<file path="config.mk">
export PLATFORM = ihp-sg13g2
export DESIGN_NAME = duty_cycle_ctrl
export DESIGN_NICKNAME = d
export VERILOG_FILES = /design/src/rtl/duty_cycle_ctrl.sv
export SDC_FILE = /design/constraint.sdc
export NUM_CORES = 1
export LEC_CHECK = 0
export ABC_CLOCK_PERIOD_IN_PS = 1500
export BUFFER_PORTS_ARGS = -buffer_cell sg13g2_buf_2
export CAP_MARGIN = 25
export CORE_MARGIN = 20
export CORE_UTILIZATION = 35
export CTS_BUF_LIST = sg13g2_buf_8 sg13g2_buf_16
export CTS_CLUSTER_SIZE = 4
export DETAILED_ROUTE_END_ITERATION = 16
export SLEW_MARGIN = 20
export SYNTH_ARGS = -nofsm -noshare
export SYNTH_HDL_FRONTEND = slang
export SYNTH_SLANG_ARGS = --single-unit
</file>
<file path="constraint.sdc">
create_clock -name clk -period 1.5 [get_ports clk]
set_clock_uncertainty 0.1 [all_clocks]
set_input_delay 0.225 -clock clk [delete_from_list [all_inputs] [get_ports clk]]
set_output_delay 0.225 -clock clk [all_outputs]
set_load 0.005 [all_outputs]
</file>
<file path="src/rtl/duty_cycle_ctrl.sv">
// duty_cycle_ctrl: push-button PWM duty controller.
//   Synchronises and debounces two raw buttons, turns each debounced press into
//   one duty step (saturating at DUTY_MIN/DUTY_MAX), and runs an IDLE/HIGH/LOW
//   phase machine that applies the pending duty only at a period boundary.
// Optional feature macro: AUTOREPEAT_EN (auto-repeat steps every RPT_CYCLES
//   while exactly one button stays pressed). Undefined by default.
// Ports:
//   clk          - system clock, rising edge
//   reset        - asynchronous active-high reset
//   pshbtn_p     - raw "increase duty" button (asynchronous, may bounce)
//   pshbtn_m     - raw "decrease duty" button (asynchronous, may bounce)
//   pwm_out      - registered PWM waveform
//   t_high       - applied duty (HIGH cycles of the current period)
//   t_low        - PERIOD - t_high
//   duty_pending - duty that will be applied at the next period start
//   period_start - one-cycle pulse in the first HIGH cycle of each period
module duty_cycle_ctrl #(
    parameter int unsigned WIDTH     = 5,
    parameter int unsigned PERIOD    = 20,
    parameter int unsigned DUTY_INIT = 10,
    parameter int unsigned DUTY_MIN  = 1,
    parameter int unsigned DUTY_MAX  = 19,
    parameter int unsigned DB_CYCLES = 4
`ifdef AUTOREPEAT_EN
    ,
    parameter int unsigned RPT_CYCLES = 8
`endif
) (
    input  logic             clk,
    input  logic             reset,
    input  logic             pshbtn_p,
    input  logic             pshbtn_m,
    output logic             pwm_out,
    output logic [WIDTH-1:0] t_high,
    output logic [WIDTH-1:0] t_low,
    output logic [WIDTH-1:0] duty_pending,
    output logic             period_start
);

    localparam int unsigned DB_W = $clog2(DB_CYCLES);
`ifdef AUTOREPEAT_EN
    localparam int unsigned RPT_W = $clog2(RPT_CYCLES + 1);
`endif

    typedef enum logic [1:0] {
        ST_IDLE = 2'd0,
        ST_HIGH = 2'd1,
        ST_LOW  = 2'd2
    } state_t;

    // Bit 0 = plus button, bit 1 = minus button.
    logic [1:0]      s1_q, s1_d;
    logic [1:0]      s2_q, s2_d;
    logic [1:0]      db_q, db_d;
    logic [DB_W-1:0] db_cnt_q [2];
    logic [DB_W-1:0] db_cnt_d [2];
    logic [1:0]      rise;
    logic            step_up;
    logic            step_dn;
`ifdef AUTOREPEAT_EN
    logic [RPT_W-1:0] rpt_cnt_q, rpt_cnt_d;
`endif

    logic [WIDTH-1:0] duty_pending_q, duty_pending_d;
    state_t           state_q, state_d;
    logic [WIDTH-1:0] phase_q, phase_d;
    logic [WIDTH-1:0] t_high_q, t_high_d;
    logic [WIDTH-1:0] t_low_q, t_low_d;
    logic             pwm_q, pwm_d;
    logic             ps_q, ps_d;
    logic             enter_high;

    // Synchroniser and debounce: db flips after DB_CYCLES consecutive mismatches.
    always_comb begin
        s1_d = {pshbtn_m, pshbtn_p};
        s2_d = s1_q;
        db_d = db_q;
        for (int i = 0; i < 2; i++) begin
            db_cnt_d[i] = '0;
            if (s2_q[i] != db_q[i]) begin
                if (db_cnt_q[i] == DB_W'(DB_CYCLES - 1)) begin
                    db_d[i] = ~db_q[i];
                end else begin
                    db_cnt_d[i] = db_cnt_q[i] + DB_W'(1);
                end
            end
        end
    end

    // Step requests: a lone rising edge of a debounced level (plus optional repeat).
    always_comb begin
        rise    = db_d & ~db_q;
        step_up = rise[0] & ~rise[1];
        step_dn = rise[1] & ~rise[0];
`ifdef AUTOREPEAT_EN
        rpt_cnt_d = '0;
        // Count only while exactly one level is held and no fresh edge restarted it.
        if ((rise == 2'b00) && (db_d[0] ^ db_d[1])) begin
            if (rpt_cnt_q == RPT_W'(RPT_CYCLES - 1)) begin
                step_up = db_d[0];
                step_dn = db_d[1];
            end else begin
                rpt_cnt_d = rpt_cnt_q + RPT_W'(1);
            end
        end
`endif
    end

    // Pending duty with saturation at the configured limits.
    always_comb begin
        duty_pending_d = duty_pending_q;
        if (step_up && (duty_pending_q < WIDTH'(DUTY_MAX))) begin
            duty_pending_d = duty_pending_q + WIDTH'(1);
        end else if (step_dn && (duty_pending_q > WIDTH'(DUTY_MIN))) begin
            duty_pending_d = duty_pending_q - WIDTH'(1);
        end
    end

    // Phase machine; phase_q counts down the remaining cycles of the current phase.
    always_comb begin
        state_d    = state_q;
        phase_d    = phase_q;
        t_high_d   = t_high_q;
        t_low_d    = t_low_q;
        pwm_d      = pwm_q;
        ps_d       = 1'b0;
        enter_high = 1'b0;
        case (state_q)
            ST_IDLE: enter_high = 1'b1;
            ST_HIGH: begin
                if (phase_q == '0) begin
                    state_d = ST_LOW;
                    phase_d = t_low_q - WIDTH'(1);
                    pwm_d   = 1'b0;
                end else begin
                    phase_d = phase_q - WIDTH'(1);
                end
            end
            ST_LOW: begin
                if (phase_q == '0) begin
                    enter_high = 1'b1;
                end else begin
                    phase_d = phase_q - WIDTH'(1);
                end
            end
            default: begin
                state_d = ST_IDLE;
                pwm_d   = 1'b0;
            end
        endcase
        // Pre-edge pending value is used, so a step on this same edge waits a period.
        if (enter_high) begin
            state_d  = ST_HIGH;
            t_high_d = duty_pending_q;
            t_low_d  = WIDTH'(PERIOD) - duty_pending_q;
            phase_d  = duty_pending_q - WIDTH'(1);
            pwm_d    = 1'b1;
            ps_d     = 1'b1;
        end
    end

    // State registers.
    always_ff @(posedge clk or posedge reset) begin
        if (reset) begin
            s1_q           <= '0;
            s2_q           <= '0;
            db_q           <= '0;
            db_cnt_q[0]    <= '0;
            db_cnt_q[1]    <= '0;
`ifdef AUTOREPEAT_EN
            rpt_cnt_q      <= '0;
`endif
            duty_pending_q <= WIDTH'(DUTY_INIT);
            state_q        <= ST_IDLE;
            phase_q        <= '0;
            t_high_q       <= WIDTH'(DUTY_INIT);
            t_low_q        <= WIDTH'(PERIOD - DUTY_INIT);
            pwm_q          <= 1'b0;
            ps_q           <= 1'b0;
        end else begin
            s1_q           <= s1_d;
            s2_q           <= s2_d;
            db_q           <= db_d;
            db_cnt_q[0]    <= db_cnt_d[0];
            db_cnt_q[1]    <= db_cnt_d[1];
`ifdef AUTOREPEAT_EN
            rpt_cnt_q      <= rpt_cnt_d;
`endif
            duty_pending_q <= duty_pending_d;
            state_q        <= state_d;
            phase_q        <= phase_d;
            t_high_q       <= t_high_d;
            t_low_q        <= t_low_d;
            pwm_q          <= pwm_d;
            ps_q           <= ps_d;
        end
    end

    assign pwm_out      = pwm_q;
    assign t_high       = t_high_q;
    assign t_low        = t_low_q;
    assign duty_pending = duty_pending_q;
    assign period_start = ps_q;

endmodule

</file>
# Yosys cells after proc, flatten, opt, wreduce, memory -nomap -nowiden
# Index checks and enable logic that the tools add are counted.
dict set report op_classes {
  addsub 7
  order_cmp 2
  eq_ne 9
  n_mux 23
  bitwise 8
  reduce_logical 9
}
# op n
set ops {}
lappend ops {{5-bit 2-to-1 mux} 5}
lappend ops {{5-bit by 1-bit subtractor with 5-bit output, second input constant} 3}
lappend ops {{2-bit 2-to-1 mux} 6}
lappend ops {{5-bit case mux with 2 select lines} 1}
lappend ops {{1-bit 2-to-1 mux} 8}
lappend ops {{2-bit equality test, second input constant} 3}
lappend ops {{3-bit inequality test, second input constant} 2}
lappend ops {{5-bit by 1-bit adder with 5-bit output, second input constant} 1}
lappend ops {{5-bit by 1-bit greater-than comparator with 1-bit output, second input constant} 1}
lappend ops {{5-bit logical NOT} 1}
lappend ops {{5-bit less-than comparator, second input constant} 1}
lappend ops {{5-bit subtractor, first input constant} 1}
lappend ops {{2-bit by 1-bit adder with 2-bit output, second input constant} 2}
lappend ops {{1-bit inverter} 4}
lappend ops {{1-bit case mux with 2 select lines} 2}
lappend ops {{2-bit case mux with 2 select lines} 1}
lappend ops {{2-bit AND reduction} 2}
lappend ops {{3-bit nonzero test} 1}
lappend ops {{1-bit AND} 2}
lappend ops {{2-bit AND} 1}
lappend ops {{2-bit by 1-bit equality test with 1-bit output, second input constant} 1}
lappend ops {{1-bit logical AND} 2}
lappend ops {{2-bit logical NOT} 1}
lappend ops {{1-bit inequality test} 2}
lappend ops {{4 further kinds} 4}
dict set report totals {
  register_bits 34
  input_bits 4
  out_inout_bits 17
}

# Longest topological paths before layout
# Gate-level depths: netlist (run 1).
dict set report depth {
  word_depth 9
  depth_mapped 7
}

# Worst setup path before layout (run 1)
# OpenSTA, ideal clock, no wires.
dict set report synth_path {
  path_kind {reg2reg}
  from {reg phase_q[0]}
  to {reg t_high_q[0], in the netlist t_high[0]}
  arrival_time_ns 1.008
  t_required_ns 1.277
  path_slack_ns 0.268
  stages_incl_launch_ff 6
  path_buffers 1
  cell_sequence {dfrbpq_1 > or4_2 > o21ai_1 > nor2b_2 > buf_8 > mux2_2}
}
dict set report synth_via {
  elab_chain_cells 3
}
# item line_no
set synth_rtl {}
lappend synth_rtl {{start: declaration} 66} ;# logic [WIDTH-1:0] phase_q, phase_d;
lappend synth_rtl {{start signal: assignment} 191} ;# phase_q <= phase_d;
lappend synth_rtl {{5-bit logical NOT} 140} ;# if (phase_q == '0) begin
lappend synth_rtl {{1-bit 2-to-1 mux} 140}
lappend synth_rtl {{1-bit case mux with 2 select lines} 128} ;# case (state_q)
lappend synth_rtl {{end signal: assignment} 176} ;# t_high_q <= WIDTH'(DUTY_INIT);
lappend synth_rtl {{end signal: assignment} 192} ;# t_high_q <= t_high_d;
lappend synth_rtl {{end: declaration} 67} ;# logic [WIDTH-1:0] t_high_q, t_high_d;
# Every way passes these cells.
# A chain may end at the register's enable or synchronous reset.

# Final worst setup path (run 1)
# Same ends and word-level chain as after synthesis.

==> results.json, run 1 <==
{
  "run_status": "complete, no violations",
  "timing.max_slew.rel_slack": 0.898,
  "metal3_length_um": 2180,
  "synth_ff_type": "dfrbpq_1",
  "rrSetupSlack_ns": 0.12,
  "synth.cell_area_um2": 3160,
  "worst-endpoint-required_ns": 1.45,
  "slowest_stage": "or4_2",
  "crit_fanout": 6,
  "post_cts_hold_buffer_count": 0,
  "reg2reg_from": "phase_q[0]",
  "fin_tns_setup_ns": 0,
  "power_density_nw_per_um2": 986,
  "tightest_slew_ns": 0.255,
  "synth.top_cell.area_share": 0.497,
  "area_growth_syn_to_layout_pct": 12.2,
  "layout-drive-gt1-share": 0.187,
  "hold-path-cell-count": 1,
  "grt_use_metal3": 0.0629,
  "multi_input_comb_area_um2": 1380,
  "pre_cts_ws_ns": 0.0776,
  "postSynthRegisterBits": 32,
  "setup.worst_path.start": "phase_q[0]",
  "wl_um": 5050,
  "pins_over_their_fanout_limit": 0,
  "fill_cells": 526,
  "maximum_number_of_pins_on_one_net_before_global_route_repair": 9,
  "htree_num_levels": 3,
  "report.final.setup_viol": 0,
  "fraction_of_the_yosys_area_taken_by_sequential_cells": 0.497,
  "clk_pin_slew_worst_paths_ns": 0.02,
  "routedLengthmetal2_um": 2820,
  "syn-instance-count": 188,
  "via_count_of_the_first_global_routing_pass": 1359,
  "r2r_end": "t_high[0]",
  "tap_cells": 0,
  "clk_latency_ns": 0.17,
  "io_buffers": 20,
  "vdd_drop_max_mv": 3.34,
  "antenna-diode-count": 0,
  "cellLeakagePower_nw": 335,
  "drtPass1Iterations": 4,
  "finalWeightedCongestion": 0.480,
  "root_buffer": "buf_8",
  "die_w_um": 135,
  "ioPinCount": 21,
  "post_cts.repair.setup_buffers": 0,
  "cts_tree": "built",
  "postCtsResizedCells": 0,
  "critical_path.startpoint_type": "flop",
  "worst-setup-path-type": "reg2reg",
  "post_drt_wl_per_cell_um": 22.4,
  "synth.largest_area_cell": "dfrbpq_1",
  "final_count_of_hold_timing_violations": 0,
  "achievable-frequency_ghz": 0.723,
  "endpoint": "t_high[0]",
  "cp_slowest_stage_delay_ns": 0.29,
  "global_route_wire_length_before_repair_um": 8220,
  "worstPathCellList": "or4_2 -> o21ai_1 -> nor2b_2 -> buf_1 -> mux2_2",
  "synthesis.area_per_instance_um2": 16.8,
  "worst-endpoint-arrival_ns": 1.33,
  "timing.final.crit_share": 0.922,
  "layout_setup_ws_ns": 0.117,
  "ys_top_cells_by_count": "dfrbpq_1, o21ai_1, nand2_1",
  "floorplan.initialDensity": 0.368,
  "drt.antenna.violating_nets": 0,
  "hp-class": "in2reg",
  "grt_use_metal4": 0,
  "yosysUniqueCellTypes": 30,
  "layout_min_cycle_time_ns": 1.38,
  "syn-num-nets": 192,
  "post-synth-top-count-cell": "dfrbpq_1",
  "grt_setup_unrepaired": "false",
  "die_h_um": 135,
  "post_synth_main_area_contributors": "dfrbpq_1, o21ai_1, xnor2_1",
  "rr_worst_depth": 5,
  "cp-end-kind": "flop",
  "placement_rows": 24,
  "vias_per_cell": 5.99,
  "final_net_count": 231,
  "seq_area_um2": 1570,
  "design.die.area_um2": 18200,
  "cap_viol_max_count": 0,
  "drtIter0Drc": 88,
  "metal2_capacity_usage_during_global_routing": 0.111,
  "slew_viol_final": 0,
  "gr_ovfl_total": 0,
  "grt_use_total": 0.0419,
  "yosys_warnings": 1,
  "busiest_layer": "Metal2",
  "via_count": 1347,
  "cts_inserted_buffers": 9,
  "grt_antenna_before_repair": 0,
  "cts.sink_count": 32,
  "place_hpwl_um": 3830,
  "wl_metal4_um": 50,
  "core_region_area_um2": 8580,
  "drc": 0,
  "ctsLongestPathBuffers": 2
}
==> layout make-up <==
cell class                      instances  share of cell area
Timing Repair Buffer                   38              0.0892
Inverter                               12              0.0185
Multi-Input combinational cell        134               0.390
Sequential cell                        32               0.443
Clock buffer                            9              0.0600
==> cell usage in the layout, fill, tap and decap left out, drive strengths merged <==
cell type and n:
or4 1, mux2 7, nor2b 3, xor2 4
xnor2 10, nor2 15, o21ai 21, nand2 22
or2 2, nand3b 5, nand4 2, a21oi 9
a221oi 1, inv 12, dfrbpq 32, a22oi 3
nand3 10, nor3 7, buf 47, and2 3
a21o 1, nand2b 5, or3 3
==> critical path: cells and delay by family (launching register included) <==
family | cells | cell delay, ns
DFF | 1 | 0.21
muxes | 1 | 0.18
buffers and inverters | 1 | 0.13
AOI/OAI and AO/OA | 1 | 0.15
and+or+nand+nor | 2 | 0.49
==> through the flow <==
step / instance area [um^2] / utilization / hold slack, ns / cells / power [mW]
final: 3540 / 0.413 / 0.0456 / 225 / 3.49
after global routing: 3540 / 0.413 / 0.0303 / 225 / 3.69
after CTS: 3520 / 0.410 / 0.0364 / 222 / 3.51
after detailed placement: 3310 / 0.385 / 0.0872 / 213 / 2.83
after global placement: 3310 / 0.385 / 0.0851 / 213 / 2.83
after floorplan: 3160 / - / 0.0836 / 188 / 2.55
==> registers in the layout, indices dropped and copies added (netlist names) <==
| register | count |
|---|---|
| t_low | 4 |
| state_q | 2 |
| s1_q | 2 |
| period_start | 1 |
| phase_q | 5 |
| duty_pending | 5 |
| s2_q | 2 |
| db_cnt_q | 4 |
| t_high | 5 |
| db_q | 2 |
==> cells by family (layout without fill, tap and decap cells) <==
group           count (synthesis)  count (layout)  synth area share
simple gates                   78              78             0.225
buf+inv                        22              59            0.0661
xor+xnor                       14              14            0.0644
mux                             7               7            0.0420
flops                          32              32             0.497
compound gates                 35              35             0.105
==> how the worst min path moves through the flow <==
stage | end | start
floorplan | s2_q[0] | s1_q[0]
global placement | s2_q[1] | s1_q[1]
detailed placement | s2_q[1] | s1_q[1]
CTS | s1_q[1] | pshbtn_m
global route | s1_q[1] | pshbtn_m
finish | s1_q[0] | pshbtn_p
==> report_power, final <==
group	total, mW	switching [mW]	internal, mW
Clock	0.671	0.232	0.439
Sequential	1.83	0.216	1.61
Combinational	0.990	0.485	0.506
==> layer usage <==
| metal | up-vias | part of all wire |
|---|---|---|
| Metal2 | 605 | 0.56 |
| Metal5 | - | 0 |
| Metal1 | 732 | - |
| Metal3 | 10 | 0.43 |
| Metal4 | 0 | 0.0099 |
Note: power is estimated with default switching activity, not from simulation.
==> run 2, diff against run 1 <==
ABC_CLOCK_PERIOD_IN_PS = 1220   (was 1500)
GPL_TIMING_DRIVEN = 0   (was not set)
clock period = 1.22 ns   (was 1.5 ns; I/O delays follow)
==> run 2 against run 1 <==
  * The run now ends with negative setup slack unresolved
  * Worst hold slack improved by 0.046 ns
  * Global-route usage is 0.31 points higher
  * Critical endpoint is now t_high[4]
  * First-iteration DRC count down 32%
  * Combinational power up 48%
  * Clock power up 30%
  * Routed wire length increased by 11%
  * Critical path depth increased by 1
  * Maximum frequency up 11%
  * Sequential cell count is the same
  * Power rose by 31%
  * Die area stayed put
  * Highest routed layer unchanged
==> results.json, run 2 (synthesized netlist as in run 1, its figures left out) <==
{
  "report.final.setup_viol": 5,
  "clk_pin_slew_worst_paths_ns": 0.03,
  "finalWeightedCongestion": 0.484,
  "drc": 0,
  "timing.final.crit_share": 1.02,
  "cp-end-kind": "flop",
  "place_hpwl_um": 3900,
  "placement.cell_area_um2": 3410,
  "antenna-diode-count": 0,
  "ctsLongestPathBuffers": 2,
  "power_frac_seq": 0.487,
  "wl_um": 5600,
  "rrSetupSlack_ns": -0.03,
  "htree_num_levels": 3,
  "setup.worst_path.start": "phase_q[1]",
  "achievable-frequency_ghz": 0.803,
  "netSwitchingFraction": 0.271,
  "drt.antenna.violating_nets": 0,
  "cellLeakagePower_nw": 317,
  "cts_inserted_buffers": 9,
  "clk_latency_ns": 0.17,
  "root_buffer": "buf_8",
  "cts.sink_count": 32,
  "reg2reg_from": "phase_q[1]",
  "int_power_mw": 3.33,
  "final_cell_area_um2": 3880,
  "tap_cells": 0,
  "grt_antenna_before_repair": 0,
  "via_count_of_the_first_global_routing_pass": 1472,
  "timing.max_slew.rel_slack": 0.898,
  "slowest_stage": "or4_2",
  "r2r_end": "t_high[4]",
  "placement_rows": 24,
  "net-switching-power_mw": 1.24,
  "drtIter0Drc": 60,
  "endpoint": "t_high[4]",
  "power_density_nw_per_um2": 1180,
  "core_region_area_um2": 8580,
  "die_w_um": 135,
  "layout_min_cycle_time_ns": 1.25,
  "fin_cells": 246,
  "critical_path.startpoint_type": "flop",
  "die_h_um": 135,
  "power.clock.fraction": 0.191,
  "maximum_number_of_pins_on_one_net_before_global_route_repair": 9,
  "layout-drive-gt1-share": 0.228,
  "final_count_of_hold_timing_violations": 0,
  "final_net_count": 245,
  "hold_path.startpoint": "s1_q[0]",
  "drtPass1Iterations": 4,
  "grt_use_total": 0.0449,
  "global_route_wire_length_before_repair_um": 8800,
  "cp.depth": 6,
  "area_growth_syn_to_layout_pct": 22.8,
  "worst-endpoint-arrival_ns": 1.20,
  "floorplan.initialDensity": 0.368,
  "total_power_draw_mw": 4.57,
  "tightest_slew_ns": 0.257,
  "gr_ovfl_total": 0,
  "ioPinCount": 21,
  "cp_slowest_stage_delay_ns": 0.26,
  "post_drt_wl_per_cell_um": 22.7,
  "worst-setup-path-type": "reg2reg",
  "violations": "negative setup slack",
  "layout_setup_ws_ns": -0.0259,
  "worstPathCellList": "or4_2 -> o21ai_1 -> nor2b_2 -> buf_8 -> buf_16 -> mux2_2",
  "cap_viol_max_count": 0,
  "layout_common_cells": "dfrbpq_1, buf_1, o21ai_1",
  "rr_worst_depth": 6,
  "worst-endpoint-required_ns": 1.17,
  "io_buffers": 20,
  "dpl.cell_count": 218,
  "grt_setup_unrepaired": "true",
  "cts_tree": "built",
  "vias_per_cell": 5.74,
  "design.die.area_um2": 18200,
  "vdd_drop_max_mv": 5.85,
  "crit_fanout": 7,
  "pins_over_their_fanout_limit": 0,
  "slew_viol_final": 0,
  "final_common_cell": "dfrbpq_1",
  "via_count": 1411,
  "critical_path.top_delay_family": "simple AND/OR/NAND/NOR gates",
  "combinationalPowerShare": 0.322,
  "hp-class": "reg2reg",
  "run_status": "complete, but fails checks",
  "cp_num_buf_inv": 2
}
[run 2: changes by cell type in the layout (fill, tap and decap cells not counted), sizes merged]
cell         previous run  this run
buf                    47        59
inv                    12        19
dlygate4sd3             0         2
[run 2: layout make-up]
class,instances,area (um^2)
plain buffers,9,136
clock buffers,9,212
clock inverters,7,38.1
repair buffers,43,450
flip-flops and latches,32,1570
multi-input cells,134,1400
inverters,12,65.3
fillers,525,4700
[run 2: timing repair]
action / in CTS / in global routing
hold buffers: 2 / 0
gates resized for setup: 11 / 3
pin swaps: 3 / 3
hold endpoints to repair: 2 / 0
endpoints found under the setup margin: 15 / 17
setup buffers: 6 / 5
[run 2: power by group through the flow]
stage / Clock, mW / Sequential (mW) / Combinational (mW)
6_report: 0.873 / 2.23 / 1.47
5_1_grt: 0.939 / 2.27 / 1.63
4_1_cts: 0.888 / 2.23 / 1.47
3_5_place_dp: 0 / 2.24 / 1.33
3_3_place_gp: 0 / 2.23 / 1.29
2_1_floorplan: 0 / 2.18 / 0.954
[run 2: metrics by stage]
step	setup WS, ns	hold slack, ns	TNS, ns	util
after global routing	-0.0667	0.0979	-0.579	0.452
after CTS	-0.0313	0.0914	-0.139	0.447
final	-0.0259	0.0912	-0.112	0.452
after detailed placement	-0.273	0.0842	-1.80	0.398
after global placement	-0.130	0.0845	-4.61	0.389
after floorplan	0.00413	0.0836	0	-
[run 2: how the worst min path moves through the flow]
stage | to | slack (ns) | cells past startpoint
5_1_grt | s2_q[0] | 0.1 | 0
3_5_place_dp | s2_q[0] | 0.08 | 0
2_1_floorplan | s2_q[0] | 0.08 | 0
3_3_place_gp | s2_q[1] | 0.08 | 0
4_1_cts | s2_q[0] | 0.09 | 0
6_report | s2_q[0] | 0.09 | 0
[run 2: routing by layer]
metal	vias to the layer above	routed length, um	global-route usage
Metal5	-	0	0
Metal4	0	68	0
Metal3	19	2570	0.0718
Metal2	622	2960	0.113
Metal1	770	-	-
==> run 3, diff against run 2 <==
CORE_MARGIN = 25   (was 20)
PLACE_DENSITY = 0.66   (was not set)
==> run 3 against run 2 <==
  * The run still ends with negative setup slack unresolved
  * Global-route usage fell by 0.46 points
  * Setup slack got worse by 0.064 ns
  * Critical endpoint is now t_high[0]
  * Non-clock buffer count rose by 5
  * Combinational power rose by 6%
  * Core utilization rose by 0.95 points
  * Via count rose by 3.8%
  * Clock-buffer cell count did not move
==> results.json, run 3 (synthesized netlist as in run 1, its figures left out) <==
{
  "final_count_of_hold_timing_violations": 0,
  "metal2_capacity_usage_during_global_routing": 0.0997,
  "slowest_stage": "or4_2",
  "fill_cells": 526,
  "grt_use_metal3": 0.0653,
  "post_drt_wl_per_cell_um": 23.3,
  "clk_latency_ns": 0.17,
  "layout_min_cycle_time_ns": 1.31,
  "io_buffers": 20,
  "final_common_cell": "dfrbpq_1",
  "via_count": 1465,
  "power_density_nw_per_um2": 1190,
  "critical_path.startpoint_type": "flop",
  "tap_cells": 0,
  "power_frac_seq": 0.478,
  "design.die.area_um2": 21000,
  "wl_um": 5860,
  "cp.depth": 6,
  "vias_per_cell": 5.84,
  "global_route_wire_length_before_repair_um": 9420,
  "worst-setup-path-type": "reg2reg",
  "cellLeakagePower_nw": 310,
  "cp_num_buf_inv": 2,
  "cts_inserted_buffers": 9,
  "critical_path.top_delay_family": "simple AND/OR/NAND/NOR gates",
  "netSwitchingFraction": 0.280,
  "int_power_mw": 3.37,
  "gr_ovfl_total": 0,
  "multi_input_comb_area_um2": 1420,
  "seq_area_um2": 1570,
  "grt_use_metal4": 0,
  "combinationalPowerShare": 0.334,
  "vdd_drop_max_mv": 7.56,
  "slew_viol_final": 0,
  "grt_antenna_before_repair": 0,
  "rrSetupSlack_ns": -0.09,
  "worstPathCellList": "or4_2 -> o21ai_1 -> nor2b_2 -> buf_8 -> buf_8 -> mux2_2",
  "report.final.setup_viol": 12,
  "ctsLongestPathBuffers": 2,
  "busiest_layer": "Metal2",
  "die_w_um": 145,
  "crit_fanout": 4,
  "maximum_number_of_pins_on_one_net_before_global_route_repair": 9,
  "grt_use_total": 0.0403,
  "cp_slowest_stage_delay_ns": 0.26,
  "floorplan.initialDensity": 0.370,
  "r2r_end": "t_high[0]",
  "cts.sink_count": 32,
  "htree_num_levels": 3,
  "drtIter0Drc": 102,
  "cap_viol_max_count": 0,
  "endpoint": "t_high[0]",
  "final_net_count": 250,
  "layout_setup_ws_ns": -0.0899,
  "total_power_draw_mw": 4.67,
  "timing.final.crit_share": 1.07,
  "drc": 0,
  "hold_slack_ns": 0.0930,
  "drtPass1Iterations": 4,
  "place_hpwl_um": 4070,
  "pins_over_their_fanout_limit": 0,
  "net-switching-power_mw": 1.31,
  "cp-end-kind": "flop",
  "die_h_um": 145,
  "antenna-diode-count": 0,
  "run_status": "complete, but fails checks",
  "layout_common_cells": "dfrbpq_1, buf_1, buf_2",
  "clk_pin_slew_worst_paths_ns": 0.03,
  "setup.worst_path.start": "phase_q[1]",
  "achievable-frequency_ghz": 0.763,
  "area_growth_syn_to_layout_pct": 24.8,
  "cp_common_cell": "buf_8",
  "drt.antenna.violating_nets": 0,
  "finalWeightedCongestion": 0.461,
  "power.clock.fraction": 0.189,
  "reg2reg_from": "phase_q[1]",
  "grt_setup_unrepaired": "true",
  "tightest_slew_ns": 0.262,
  "timing.max_slew.rel_slack": 0.896,
  "root_buffer": "buf_8",
  "placement_rows": 24,
  "rr_worst_depth": 6,
  "cts_tree": "built",
  "via_count_of_the_first_global_routing_pass": 1532,
  "hp-class": "reg2reg",
  "layout-drive-gt1-share": 0.255,
  "ioPinCount": 21,
  "core_region_area_um2": 8530,
  "violations": "negative setup slack",
  "worst-endpoint-arrival_ns": 1.26,
  "worst-endpoint-required_ns": 1.17
}
run 3: changes by cell type in the layout (fill, tap and decap cells not counted), sizes merged:
cell / before / now
buf: 59 / 64
run 3: worst min path at each step:
stage	startpoint	cells after the start	end	slack, ns
after CTS	s1_q[0]	0	s2_q[0]	0.1
after detailed placement	s1_q[0]	0	s2_q[0]	0.09
after floorplan	s1_q[0]	0	s2_q[0]	0.08
after global placement	s1_q[0]	0	s2_q[0]	0.08
after global routing	s1_q[0]	0	s2_q[0]	0.1
final	s1_q[0]	0	s2_q[0]	0.09
run 3: final cells by class:
class | count | share of cell area
plain buffers | 8 | 0.0327
repair buffers | 49 | 0.125
multi-input cells | 134 | 0.362
clock buffers | 9 | 0.0539
flip-flops and latches | 32 | 0.400
inverters | 12 | 0.0166
clock inverters | 7 | 0.00968
run 3: per-stage QoR:
| stage | instances | instance area, um^2 | util | worst slack (ns) | TNS (ns) |
|---|---|---|---|---|---|
| after floorplan | 188 | 3160 | - | 0.00413 | 0 |
| after global placement | 208 | 3340 | 0.391 | -0.126 | -4.45 |
| after detailed placement | 218 | 3410 | 0.400 | -0.320 | -2.10 |
| after CTS | 244 | 3850 | 0.451 | -0.0533 | -0.329 |
| after global routing | 251 | 3940 | 0.461 | -0.138 | -1.36 |
| final | 251 | 3940 | 0.461 | -0.0899 | -0.718 |
run 3: timing repair:
item                                   in CTS  in global routing
hold buffers                                2                  0
setup endpoints to repair                  15                 20
resized for setup                          14                  9
endpoints found under the hold margin       2                  0
setup buffers                               8                 10
pin swaps                                   3                 11
run 3: power by group through the flow:
stage          clock network, mW  registers [mW]  logic (mW)
4_1_cts                    0.898            2.23        1.50
2_1_floorplan                  0            2.18       0.954
6_report                   0.882            2.23        1.56
3_5_place_dp                   0            2.24        1.35
3_3_place_gp                   0            2.23        1.30
5_1_grt                    0.956            2.28        1.72
run 3: metal layers:
| layer | vias up | routed length (um) |
|---|---|---|
| Metal3 | 28 | 2710 |
| Metal1 | 778 | - |
| Metal4 | 0 | 133 |
| Metal5 | - | 0 |
| Metal2 | 659 | 3020 |
